[config.mk]
export PLATFORM = ihp-sg13g2
export DESIGN_NAME = bram_rmw_controller
export DESIGN_NICKNAME = d
export VERILOG_FILES = /design/src/rtl/bram_rmw_controller.sv
export SDC_FILE = /design/constraint.sdc
export NUM_CORES = 1
export LEC_CHECK = 0
export ABC_AREA = 1
export BUFFER_PORTS_ARGS = -buffer_cell sg13g2_buf_4
export CAP_MARGIN = 10
export CORE_UTILIZATION = 50
export CTS_CLUSTER_DIAMETER = 150
export CTS_CLUSTER_SIZE = 4
export DETAILED_ROUTE_END_ITERATION = 12
export HOLD_SLACK_MARGIN = 0.02
export PLACE_DENSITY = 0.92
export REMOVE_ABC_BUFFERS = 1
export SETUP_SLACK_MARGIN = 0.15
export SLEW_MARGIN = 0
export SYNTH_ARGS = -nofsm -noshare
export SYNTH_HDL_FRONTEND = slang
export SYNTH_SLANG_ARGS = --single-unit
[constraint.sdc]
create_clock -name clk -period 2.9 [get_ports clk]
set_clock_uncertainty 0.1 [all_clocks]
set_input_delay 0.87 -clock clk [delete_from_list [all_inputs] [get_ports clk]]
set_output_delay 0.87 -clock clk [all_outputs]
set_load 0.02 [all_outputs]
[src/rtl/bram_rmw_controller.sv]
// Requester-side controller for a word-wide block RAM with a 1-cycle registered read.
// Sub-word stores are done as read-modify-write; one request in flight, one response each.
//
// state | meaning
// IDLE  | ready for a request; RAM read address follows req_address
// DATA  | old word on ram_read_data; merge and commit a write, capture the response
// RESP  | response held until the consumer takes it
module bram_rmw_controller #(
   parameter int SIZE  = 1024,
   parameter int WIDTH = 32,
   localparam int AW   = $clog2(SIZE),
   localparam int NB   = WIDTH / 8,
   localparam int LW   = $clog2(NB),
   localparam int WAW  = AW - LW
) (
   input  logic             clk,
   input  logic             reset,
   input  logic             req_valid,
   output logic             req_ready,
   input  logic             req_write,
   input  logic [AW-1:0]    req_address,
   input  logic [WIDTH-1:0] req_wdata,
   input  logic [NB-1:0]    req_wstrb,
   output logic             resp_valid,
   input  logic             resp_ready,
   output logic [WIDTH-1:0] resp_rdata,
   output logic             ram_write_en,
   output logic [WAW-1:0]   ram_write_address,
   output logic [WIDTH-1:0] ram_write_data,
   output logic [WAW-1:0]   ram_read_address,
   input  logic [WIDTH-1:0] ram_read_data
);

   typedef enum logic [1:0] {IDLE, DATA, RESP} state_t;

   state_t           state_q, state_d;
   logic             write_q, write_d;
   logic [WAW-1:0]   addr_q, addr_d;
   logic [WIDTH-1:0] wdata_q, wdata_d;
   logic [NB-1:0]    wstrb_q, wstrb_d;
   logic             resp_valid_q, resp_valid_d;
   logic [WIDTH-1:0] resp_rdata_q, resp_rdata_d;
   logic [WIDTH-1:0] merged;
   logic [WAW-1:0]   req_word;

   assign req_word = req_address[AW-1:LW];

   // Byte lanes below the word index select nothing in a word-wide RAM.
   if (LW > 0) begin : g_lsb
      logic unused_lsb;
      assign unused_lsb = ^req_address[LW-1:0];
   end

   // Parameter sanity: whole bytes per word and a whole number of words.
   assert property (@(posedge clk) (WIDTH >= 8) && (WIDTH % 8 == 0) && (SIZE % NB == 0));

   // State and latched request/response registers.
   always_ff @(posedge clk or posedge reset) begin
      if (reset) begin
         state_q      <= IDLE;
         write_q      <= 1'b0;
         addr_q       <= '0;
         wdata_q      <= '0;
         wstrb_q      <= '0;
         resp_valid_q <= 1'b0;
         resp_rdata_q <= '0;
      end else begin
         state_q      <= state_d;
         write_q      <= write_d;
         addr_q       <= addr_d;
         wdata_q      <= wdata_d;
         wstrb_q      <= wstrb_d;
         resp_valid_q <= resp_valid_d;
         resp_rdata_q <= resp_rdata_d;
      end
   end

   // Lane merge of the latched store data over the old word.
   always_comb begin
      merged = ram_read_data;
      for (int i = 0; i < NB; i++) begin
         if (wstrb_q[i]) merged[8*i +: 8] = wdata_q[8*i +: 8];
      end
   end

   // Next-state and register updates.
   always_comb begin
      state_d      = state_q;
      write_d      = write_q;
      addr_d       = addr_q;
      wdata_d      = wdata_q;
      wstrb_d      = wstrb_q;
      resp_valid_d = resp_valid_q;
      resp_rdata_d = resp_rdata_q;
      case (state_q)
         IDLE: begin
            if (req_valid) begin
               write_d = req_write;
               addr_d  = req_word;
               wdata_d = req_wdata;
               wstrb_d = req_wstrb;
               state_d = DATA;
            end
         end
         DATA: begin
            resp_rdata_d = ram_read_data;
            resp_valid_d = 1'b1;
            state_d      = RESP;
         end
         RESP: begin
            if (resp_ready) begin
               resp_valid_d = 1'b0;
               state_d      = IDLE;
            end
         end
         default: state_d = IDLE;
      endcase
   end

   // Outputs; ready and write enable are gated by reset so they drop immediately.
   always_comb begin
      req_ready         = (state_q == IDLE) && !reset;
      ram_read_address  = (state_q == IDLE) ? req_word : addr_q;
      ram_write_en      = (state_q == DATA) && write_q && (|wstrb_q) && !reset;
      ram_write_address = addr_q;
      ram_write_data    = merged;
      resp_valid        = resp_valid_q;
      resp_rdata        = resp_rdata_q;
   end

endmodule

== After elaboration in Yosys (flattened, before gate mapping) ==
Cells that the tools add are included.
Widths: inputs -> output; s select.

* Bits in registers: 80
* Bits of input ports: 83
* Logic and storage cells: 32

* Eq/ne operators: 4
* Mux-type cells: 10
* Reduce and logical (&&, ||, !) cells: 11

{| class="wikitable"
|+ Operators by type and width
! cell !! count
|-
| $mux 8 || 5
|-
| $pmux 2 s3 || 1
|-
| $reduce_and 2->1 || 3
|-
| $logic_and 1x1->1 || 4
|-
| $mux 2 || 2
|-
| $ne 2x2->1 const B || 2
|-
| $reduce_or 4->1 || 1
|-
| $eq 2x1->1 const B || 1
|-
| $eq 2x2->1 const B || 1
|-
| $logic_not 2->1 || 1
|-
| $pmux 1 s2 || 1
|-
| $reduce_bool 2->1 || 1
|-
| $logic_not 1->1 || 1
|-
| $mux 1 || 1
|}

== Longest topological paths before layout ==
Gate-level depths: netlist of run 1.

* Depth after elaboration: 4
* Mapped depth: 7
* Gate-level depth less buffers: 5

== Worst setup path after synthesis of run 1 ==
OpenSTA, ideal clock, no wires.

* Kind: input-to-output
* Start point: input port reset
* End point: output port ram_write_en
* Arrival: 1123 ps
* Data required time: 1930 ps
* Setup slack: 807 ps
* Cell stages on the path: 3
* Path buffers: 0
* Cells stage by stage: nor2b_1 nand2_1 nor2_1

* Cells in the longest elaborated chain, start to end: 2

{| class="wikitable"
|+ RTL lines
! element !! line !! text
|-
| start, declared || 17 || <nowiki>input logic reset,</nowiki>
|-
| $logic_not 1->1 || 124 || <nowiki>ram_write_en = (state_q == DATA) && write_q && (|wstrb_q) && !reset;</nowiki>
|-
| $logic_and 1x1->1 || 124 ||
|-
| end, declared || 27 || <nowiki>output logic ram_write_en,</nowiki>
|}

No other way between the ends.

== Worst setup path in the final report of run 1 ==
* Start point: register state_q[0]
* End point: output port ram_read_address[2]

* Cells in the longest elaborated chain, start to end: 2

{| class="wikitable"
|+ RTL lines
! element !! line !! text
|-
| start, declared || 36 || <nowiki>state_t state_q, state_d;</nowiki>
|-
| start signal, assigned || 68 || <nowiki>state_q <= state_d;</nowiki>
|-
| $logic_not 2->1 || 123 || <nowiki>ram_read_address = (state_q == IDLE) ? req_word : addr_q;</nowiki>
|-
| $mux 8 || 123 ||
|-
| end, declared || 30 || <nowiki>output logic [WAW-1:0] ram_read_address,</nowiki>
|}

No other way between the ends.

==> metrics.md, run 1 <==
| Metric | Value |
|---|---|
| Fin crit share | 77.9% |
| Vias in the first global route | 3607 |
| CP Launch Type | flop |
| CTS Sinks | 80 |
| Tot GR Track Use | 9.43% |
| Final setup viols | 0 |
| Initial antenna violation count | 0 |
| Port buffer count | 163 |
| First-pass GRT wire length | 24.8 mm |
| Most frequent cells after synthesis | nand2_1, dfrbpq_1, o21ai_1, inv_1, nand3_1 |
| Total power | 4.96 mW |
| Synthesis-stage register bit count | 80 |
| RSZ-0062 raised after global routing | false |
| Mapped Cells | 451 |
| Core Util, Final | 72.8% |
| DR vias | 3473 |
| Worst vdd ir | 20.8 mV |
| Via/cell ratio | 5.33 |
| WP data arrival | 1290 ps |
| Main synth FF type | dfrbpq_1 |
| Number of hold buffers added after cts | 0 |
| DP Area | 9280 µm² |
| Well tap count | 0 |
| Design area | 9670 µm² |
| H-tree levels | 4 |
| Status | finished, violations left |
| Initial core utilization | 52.0% |
| Setup WS pre-CTS | 676 ps |
| HP Start | wdata_q[27] |
| Max-fanout violation count | 1 |
| Max-Slew Margin vs Limit | 90.2% |
| P_leak | 307 nW |
| Crit. End Element | output port |
| WHS | 186 ps |
| Post-route insts no fill | 652 |
| Critical path cell sequence | nor2_2 -> buf_1 -> buf_1 -> nand2_1 -> o21ai_1 -> buf_4 |
| DR WL/cell | 24.4 µm |
| Area Overhead vs Synth | 39.9% |
| Post-Route WL | 15.9 mm |
| Reg clk slew, reported paths | 30 ps |
| Final WS setup | 642 ps |
| Synth Cell Area | 6910 µm² |
| CP max FO | 8 |
| Worst-margin pin slew | 245 ps |
| Synth area leaders | dfrbpq_1, nand2_1, o21ai_1 |
| CTS root buffer | buf_4 |
| Syn avg cell area | 15.3 µm² |
| Nets | 737 |
| Seq/Total Area, Yosys | 56.7% |
| Post-CTS setup buffer count | 0 |
| Row count | 30 |
| ANT cells | 0 |
| CTS tree | done |
| TritonCTS Buffers | 17 |
| Boundary Pins | 166 |
| Placeable Area | 13300 µm² |
| WP data required | 1930 ps |
| Synth cell types | 16 |
| PD cells | 513 nW/µm² |
| Failing checks | fanout limit |
| Antenna Nets Post-Route | 0 |
| DP Cell Count | 635 |
| Max Root-Sink Buffers | 2 |
| Crit path max-delay cell type | dfrbpq_1 |
| Final global-route overflow total | 0 |
| Pins Over Slew Limit | 0 |
| Cell with the most instances after synthesis | nand2_1 |
| Crit path launch | state_q[0] |
| RR Startpoint | state_q[0] |
| Cell mode on critical path | buf_1 |
| First drt pass iteration count | 4 |
| Post_cts resized | 0 |
| Share of layout cells above drive strength 1 | 27.9% |
| GPL Wtd Cong | 0.561 |
| Worst min path class | flop to flop |
| Die X | 153 µm |
| Slowest stage delay, CP | 220 ps |
| 1st-iter DRT viols | 183 |
| Max Cap Viol | 0 |
| Final Hold Vio Count | 0 |
| Kind of critical path | flop to output port |
| Fmax | 443 MHz |
| Die area | 23300 µm² |
| Post-layout min period | 2260 ps |
| TNS Setup | 0 ps |
| Warnings from Yosys | 1 |
| Clock Latency Late Sink | 330 ps |
| # DRC | 0 |
| Cell taking the most area after synthesis | dfrbpq_1 |
| Final HPWL DP | 13.1 mm |
| Largest net degree at the start of global routing | 17 |
| Die height | 153 µm |
| Top-area cell type share of the netlist area | 56.7% |
==> path summary, 6_finish.rpt <==
check / slack [ps] / cells past startpoint / end
max: 640 / 6 / ram_read_address[2]
min: 190 / 2 / wdata_q[27]
max reg2reg: 1330 / 8 / wdata_q[6]
min reg2reg: 190 / 2 / wdata_q[27]
max in group asynchronous: 1390 / 4 / resp_rdata[3]
min in group asynchronous: 770 / 2 / resp_valid
==> area by class of cell <==
class | count | area (µm²)
Sequential cell | 80 | 3920
Fill cell | 596 | 3610
Timing Repair Buffer | 216 | 2750
Clock buffer | 17 | 392
Multi-Input combinational cell | 294 | 2360
Inverter | 45 | 245
==> report_power, final <==
group / internal (mW) / total [mW] / switching [mW]
sequential: 2.21 / 2.42 / 0.207
clock: 0.415 / 0.682 / 0.267
combinational: 0.834 / 1.85 / 1.02
total: 3.46 / 4.96 / 1.49
==> registers in the layout, indices dropped and copies added (netlist names) <==
signal / cells
state_q: 2
resp_valid: 1
ram_write_address: 8
wstrb_q: 4
write_q: 1
resp_rdata: 32
wdata_q: 32
==> logic make-up after synthesis <==
kind of cell,count (synthesis),share of synthesized area [%]
flip-flops,80,56.7
AO/OA/AOI/OAI,72,9.45
buffers and inverters,77,9.08
AND/OR/NAND/NOR,222,24.8
==> worst max-delay path, delay by kind of cell (launching register included) <==
kind,cells,cell delay [ps]
flip-flops,1,220
AO/OA/AOI/OAI,1,50
buffers and inverters,3,460
AND/OR/NAND/NOR,2,240
==> metal layers <==
layer   track usage, %  share of wire (%)  vias up  wire [µm]
Metal4           0.118                1.5        0        241
Metal5               0                  0        -          0
Metal1               -                  -     1902          -
Metal3            13.5                 41       44       6530
Metal2            25.6                 57     1527       9120
==> cells in the final DEF, fill, tap and decap left out, drive strengths merged <==
master / synthesis / final
buf: 32 / 233
nand2: 165 / 165
dfrbpq: 80 / 80
o21ai: 72 / 72
inv: 45 / 45
nand3: 45 / 45
nor2: 6 / 6
nor3: 3 / 3
nor2b: 1 / 1
and2: 1 / 1
nand2b: 1 / 1
Power figures use the tool's default switching activity.
==> run 2, diff against run 1 <==
Clock period 2.9 ns to 2.3 ns, I/O delays scaled along.
==> run 2 against run 1 <==
The flow still finishes with violations (fanout limit). Clock power rose by 28%. Non-clock buffer count is 3 higher. Worst setup slack got worse by 330 ps. Cell count increased by 0.46%. Routed wire length is 4.8% higher. Largest cell class unchanged. Critical path type unchanged. Core utilization rose by 0.18 points. Largest power group unchanged. Sequential power up 26%. Combinational power grew 28%.
==> metrics.md, run 2 (synthesized netlist as in run 1, its figures left out) <==
| Metric | Value |
|---|---|
| Status | finished, violations left |
| Failing checks | fanout limit |
| WL Metal3 | 6.76 mm (+3.5%) |
| HP Start | wdata_q[24] |
| Max Cap Viol | 0 (unchanged) |
| DP Cell Count | 638 (+0.47%) |
| First drt pass iteration count | 4 (unchanged) |
| First-pass GRT wire length | 25.8 mm (+4.0%) |
| Most frequent cells in the layout | nand2_1, buf_4, dfrbpq_1 |
| Fill cells | 628 (+5.4%) |
| Final global-route overflow total | 0 (unchanged) |
| Final setup viols | 0 (unchanged) |
| TNS Setup | 0 ps (unchanged) |
| Die area | 23300 µm² (unchanged) |
| Largest net degree at the start of global routing | 17 (unchanged) |
| Clock Latency Late Sink | 330 ps (about the same) |
| Metal4 wire length | 336 µm (+39%) |
| Die X | 153 µm (unchanged) |
| ANT cells | 0 (unchanged) |
| Tot GR Track Use | 9.86% (+0.43 points) |
| TritonCTS Buffers | 17 (unchanged) |
| Worst min path class | flop to flop |
| Final HPWL DP | 13.9 mm (+6.0%) |
| Max Root-Sink Buffers | 2 (unchanged) |
| Post-layout min period | 1990 ps |
| DR vias | 3579 (+3.1%) |
| Worst r2r path cells | 7 (-1) |
| Max-fanout violation count | 1 (unchanged) |
| Nets | 740 (+0.41%) |
| Fin crit share | 86.4% |
| H-tree levels | 4 (unchanged) |
| Crit. End Element | output port |
| Final Hold Vio Count | 0 (unchanged) |
| CP max FO | 8 (unchanged) |
| Via/cell ratio | 5.46 (+2.6%) |
| Post_cts resized | 0 (unchanged) |
| Initial core utilization | 52.0% (unchanged) |
| Well tap count | 0 (unchanged) |
| WHS | 186 ps (-0.499 ps) |
| Post-CTS setup buffer count | 0 (unchanged) |
| Row count | 30 (unchanged) |
| Post-route insts no fill | 655 (+0.46%) |
| 1st-iter DRT viols | 231 (+26%) |
| Number of hold buffers added after cts | 0 (unchanged) |
| Flop2flop setup slack | 770 ps (-560 ps) |
| CTS tree | done |
| # DRC | 0 (unchanged) |
| Port buffer count | 163 (unchanged) |
| Routed Metal2 length | 9.56 mm (+4.8%) |
| Setup WS pre-CTS | 439 ps (-237 ps) |
| Initial antenna violation count | 0 (unchanged) |
| Worst-margin pin slew | 238 ps (-6.89 ps) |
| Reg clk slew, reported paths | 30 ps (about the same) |
| WP data required | 1510 ps (-420 ps) |
| DR WL/cell | 25.4 µm (+4.3%) |
| Pins Over Slew Limit | 0 (unchanged) |
| Hold EP | wdata_q[24] |
| CP Launch Type | flop |
| PD cells | 649 nW/µm² (+27%) |
| Vias in the first global route | 3641 (+0.94%) |
| WP data arrival | 1200 ps (-90 ps) |
| R2r endpoint | wdata_q[6] |
| RR Startpoint | state_q[0] |
| Fmax | 503 MHz |
| Boundary Pins | 166 (unchanged) |
| Core Util, Final | 73.0% (+0.18 points) |
| Worst vdd ir | 15.5 mV (-26%) |
| RSZ-0062 raised after global routing | false |
| Area Overhead vs Synth | 40.3% |
| Max-Slew Margin vs Limit | 90.5% (+0.27 points) |
| Die height | 153 µm (unchanged) |
| Placeable Area | 13300 µm² (unchanged) |
| Kind of critical path | flop to output port |
| P_leak | 303 nW (-1.3%) |
| CTS Sinks | 80 (unchanged) |
| CTS root buffer | buf_4 |
| Post-Route WL | 16.7 mm (+4.8%) |
| Antenna Nets Post-Route | 0 (unchanged) |
| Final WS setup | 312 ps (-329 ps) |
| Share of layout cells above drive strength 1 | 27.9% (about the same) |
| WHS Path Cells | 2 (unchanged) |
| GPL Wtd Cong | 0.571 (+1.7%) |
[run 2: worst max-delay path by stage]
stage                           from              endpoint  slack [ps]
floorplan                      reset  ram_write_address[0]         -90
global placement               reset          ram_write_en         440
detailed placement  ram_read_data[2]     ram_write_data[2]         440
CTS                       state_q[0]   ram_read_address[2]         280
global route              wstrb_q[3]    ram_write_data[30]         200
finish                    state_q[0]   ram_read_address[2]         310
[run 2: final cells by class]
type                       count  area [µm²]  area share [%]
multi-input combinational    294        2360            24.4
inverter                      45         245            2.53
sequential                    80        3920            40.4
clock buffer                  17         392            4.04
timing repair buffer         219        2770            28.6
[run 2: where the power goes]
part           switching [mW]  total [mW]  internal, mW
clock network           0.347       0.871         0.524
registers               0.265        3.06          2.79
logic                    1.31        2.37          1.05
[run 2: critical path, cell delays in order, from the launching register on]
cell and delay (ps):
dfrbpq_1 210, nor2_2 180, buf_1 200, nand2_1 80, o21ai_1 60, buf_4 130
[run 2: through the flow]
step | instance area, µm² | total power [mW]
3_3_place_gp | 9300 | 5.33
5_1_grt | 9690 | 6.63
6_report | 9690 | 6.29
2_1_floorplan | 6530 | 4.14
4_1_cts | 9690 | 6.33
3_5_place_dp | 9300 | 5.45
[run 2: layer usage]
layer | share of wire (%) | vias to the layer above | global-route usage [%]
Metal1 | - | 1902 | -
Metal2 | 57 | 1623 | 26.7
Metal3 | 41 | 54 | 13.9
Metal4 | 2.0 | 0 | 0.412
Metal5 | 0 | - | 0
==> run 3, diff against run 2 <==
Settings changed: CAP_MARGIN 10 to 40, PLACE_DENSITY 0.92 to 0.82, SLEW_MARGIN 0 to 5.
==> run 3 against run 2 <==
The run still ends with fanout limit unresolved. Sequential power about the same. Non-clock buffer count shrank 1. Cell count is 0.15% lower. Design area is essentially flat. Critical endpoint unchanged. Sequential share of layout area is essentially flat. Maximum frequency down 1.1%.
==> metrics.md, run 3 (synthesized netlist as in run 1, its figures left out) <==
| Metric | Value |
|---|---|
| Post-Route WL | 15.6 mm (-6.5%) |
| Worst min path class | flop to flop |
| Max-fanout violation count | 1 (unchanged) |
| Cell mode on critical path | buf_1 |
| Pins Over Slew Limit | 0 (unchanged) |
| DR WL/cell | 23.8 µm (-6.3%) |
| CTS Sinks | 80 (unchanged) |
| Fin crit share | 87.4% (+0.93 points) |
| Crit path max-delay cell type | dfrbpq_1 |
| Final setup viols | 0 (unchanged) |
| CTS root buffer | buf_4 |
| RSZ-0062 raised after global routing | false |
| WP data required | 1510 ps (about the same) |
| Initial antenna violation count | 0 (unchanged) |
| Most frequent cells in the layout | nand2_1, buf_4, dfrbpq_1 |
| 1st-iter DRT viols | 164 (-29%) |
| Slowest stage delay, CP | 210 ps (about the same) |
| Failing checks | fanout limit |
| Share of layout cells above drive strength 1 | 28.0% (+0.043 points) |
| Nets | 739 (-0.14%) |
| First drt pass iteration count | 4 (unchanged) |
| # DRC | 0 (unchanged) |
| Tot GR Track Use | 9.12% (-0.73 points) |
| Number of hold buffers added after cts | 0 (unchanged) |
| Design area | 9690 µm² (about the same) |
| DR vias | 3522 (-1.6%) |
| Placeable Area | 13300 µm² (unchanged) |
| Largest net degree at the start of global routing | 17 (unchanged) |
| CP top delay family | buffers and inverters |
| Clock Latency Late Sink | 330 ps (about the same) |
| H-tree levels | 4 (unchanged) |
| TritonCTS Buffers | 17 (unchanged) |
| CP Launch Type | flop |
| Port buffer count | 163 (unchanged) |
| Max Cap Viol | 0 (unchanged) |
| First-pass GRT wire length | 24.0 mm (-6.9%) |
| ANT cells | 0 (unchanged) |
| Post-layout min period | 2010 ps (+21.4 ps) |
| P_leak | 307 nW (+1.1%) |
| Worst vdd ir | 9.73 mV (-37%) |
| WHS | 188 ps (+1.67 ps) |
| Status | finished, violations left |
| GPL Wtd Cong | 0.581 (+1.8%) |
| Worst-margin pin slew | 241 ps (+3.62 ps) |
| CTS tree | done |
| WP data arrival | 1220 ps (+20 ps) |
| Metal4 usage | 0.118% (-0.29 points) |
| Initial core utilization | 52.0% (unchanged) |
| Row count | 30 (unchanged) |
| Fmax | 498 MHz (-1.1%) |
| Final Hold Vio Count | 0 (unchanged) |
| Die X | 153 µm (unchanged) |
| Metal2 Use GR | 23.4% (-3.3 points) |
| Critical path cell sequence | nor2_2 -> buf_1 -> buf_1 -> nand2_1 -> o21ai_1 -> buf_4 |
| Final global-route overflow total | 0 (unchanged) |
| CP max FO | 8 (unchanged) |
| Busiest grt layer | Metal2 |
| Die area | 23300 µm² (unchanged) |
| Crit. End Element | output port |
| Final HPWL DP | 12.9 mm (-7.1%) |
| Reg clk slew, reported paths | 30 ps (about the same) |
| Antenna Nets Post-Route | 0 (unchanged) |
| Max Root-Sink Buffers | 2 (unchanged) |
| Via/cell ratio | 5.39 (-1.4%) |
| PD cells | 645 nW/µm² (-0.62%) |
| Area Overhead vs Synth | 40.2% (about the same) |
| Kind of critical path | flop to output port |
| Metal3 global-route usage | 14.1% (+0.18 points) |
| DP Area | 9280 µm² (-0.25%) |
| Max-Slew Margin vs Limit | 90.4% (-0.14 points) |
| Vias in the first global route | 3483 (-4.3%) |
| Well tap count | 0 (unchanged) |
| Die height | 153 µm (unchanged) |
| WP buf/inv | 3 (+1) |
| Boundary Pins | 166 (unchanged) |
run 3: what timing repair did:
action,CTS,global route
setup buffers,0,2
hold endpoints to repair,0,0
resized for setup,0,1
setup endpoints to repair,0,2
run 3: cell type report:
class	count	area, µm²
clock buffers	17	392
fillers	611	3590
inverters	45	245
multi-input cells	294	2360
flip-flops and latches	80	3920
repair buffers	218	2770
run 3: stage by stage:
step | setup TNS [ps] | worst slack [ps] | power, mW | std cells | util [%]
6_report | 0 | 291 | 6.25 | 654 | 72.9
4_1_cts | 0 | 159 | 6.29 | 652 | 72.8
3_3_place_gp | 0 | 427 | 5.33 | 635 | 69.9
5_1_grt | 0 | 160 | 6.60 | 654 | 72.9
2_1_floorplan | -6860 | -85.8 | 4.14 | 419 | -
3_5_place_dp | 0 | 457 | 5.41 | 635 | 69.9
run 3: path summary, 6_finish.rpt:
kind                                   from                   to  slack (ps)  cells past startpoint
worst max-delay path             state_q[0]  ram_read_address[2]         290                      6
worst max register to register   state_q[0]          wdata_q[11]         950                      8
max in group asynchronous             reset          wdata_q[15]        1000                      4
min in group asynchronous             reset       resp_rdata[21]         560                      2
worst min register to register  wdata_q[10]          wdata_q[10]         190                      2
worst min-delay path            wdata_q[10]          wdata_q[10]         190                      2
run 3: metal layers:
layer | vias up | routed length (µm)
Metal2 | 1574 | 8450
Metal3 | 48 | 6820
Metal5 | - | 0
Metal1 | 1900 | -
Metal4 | 0 | 291
run 3: worst min-delay path: cells and delay by family (launching register included):
family | cells | cell delay [ps]
AND/OR/NAND/NOR | 2 | 80
flip-flops | 1 | 180
run 3: power by group:
part | internal [mW] | switching (mW)
clock | 0.523 | 0.341
combinational | 1.06 | 1.28
sequential | 2.79 | 0.256
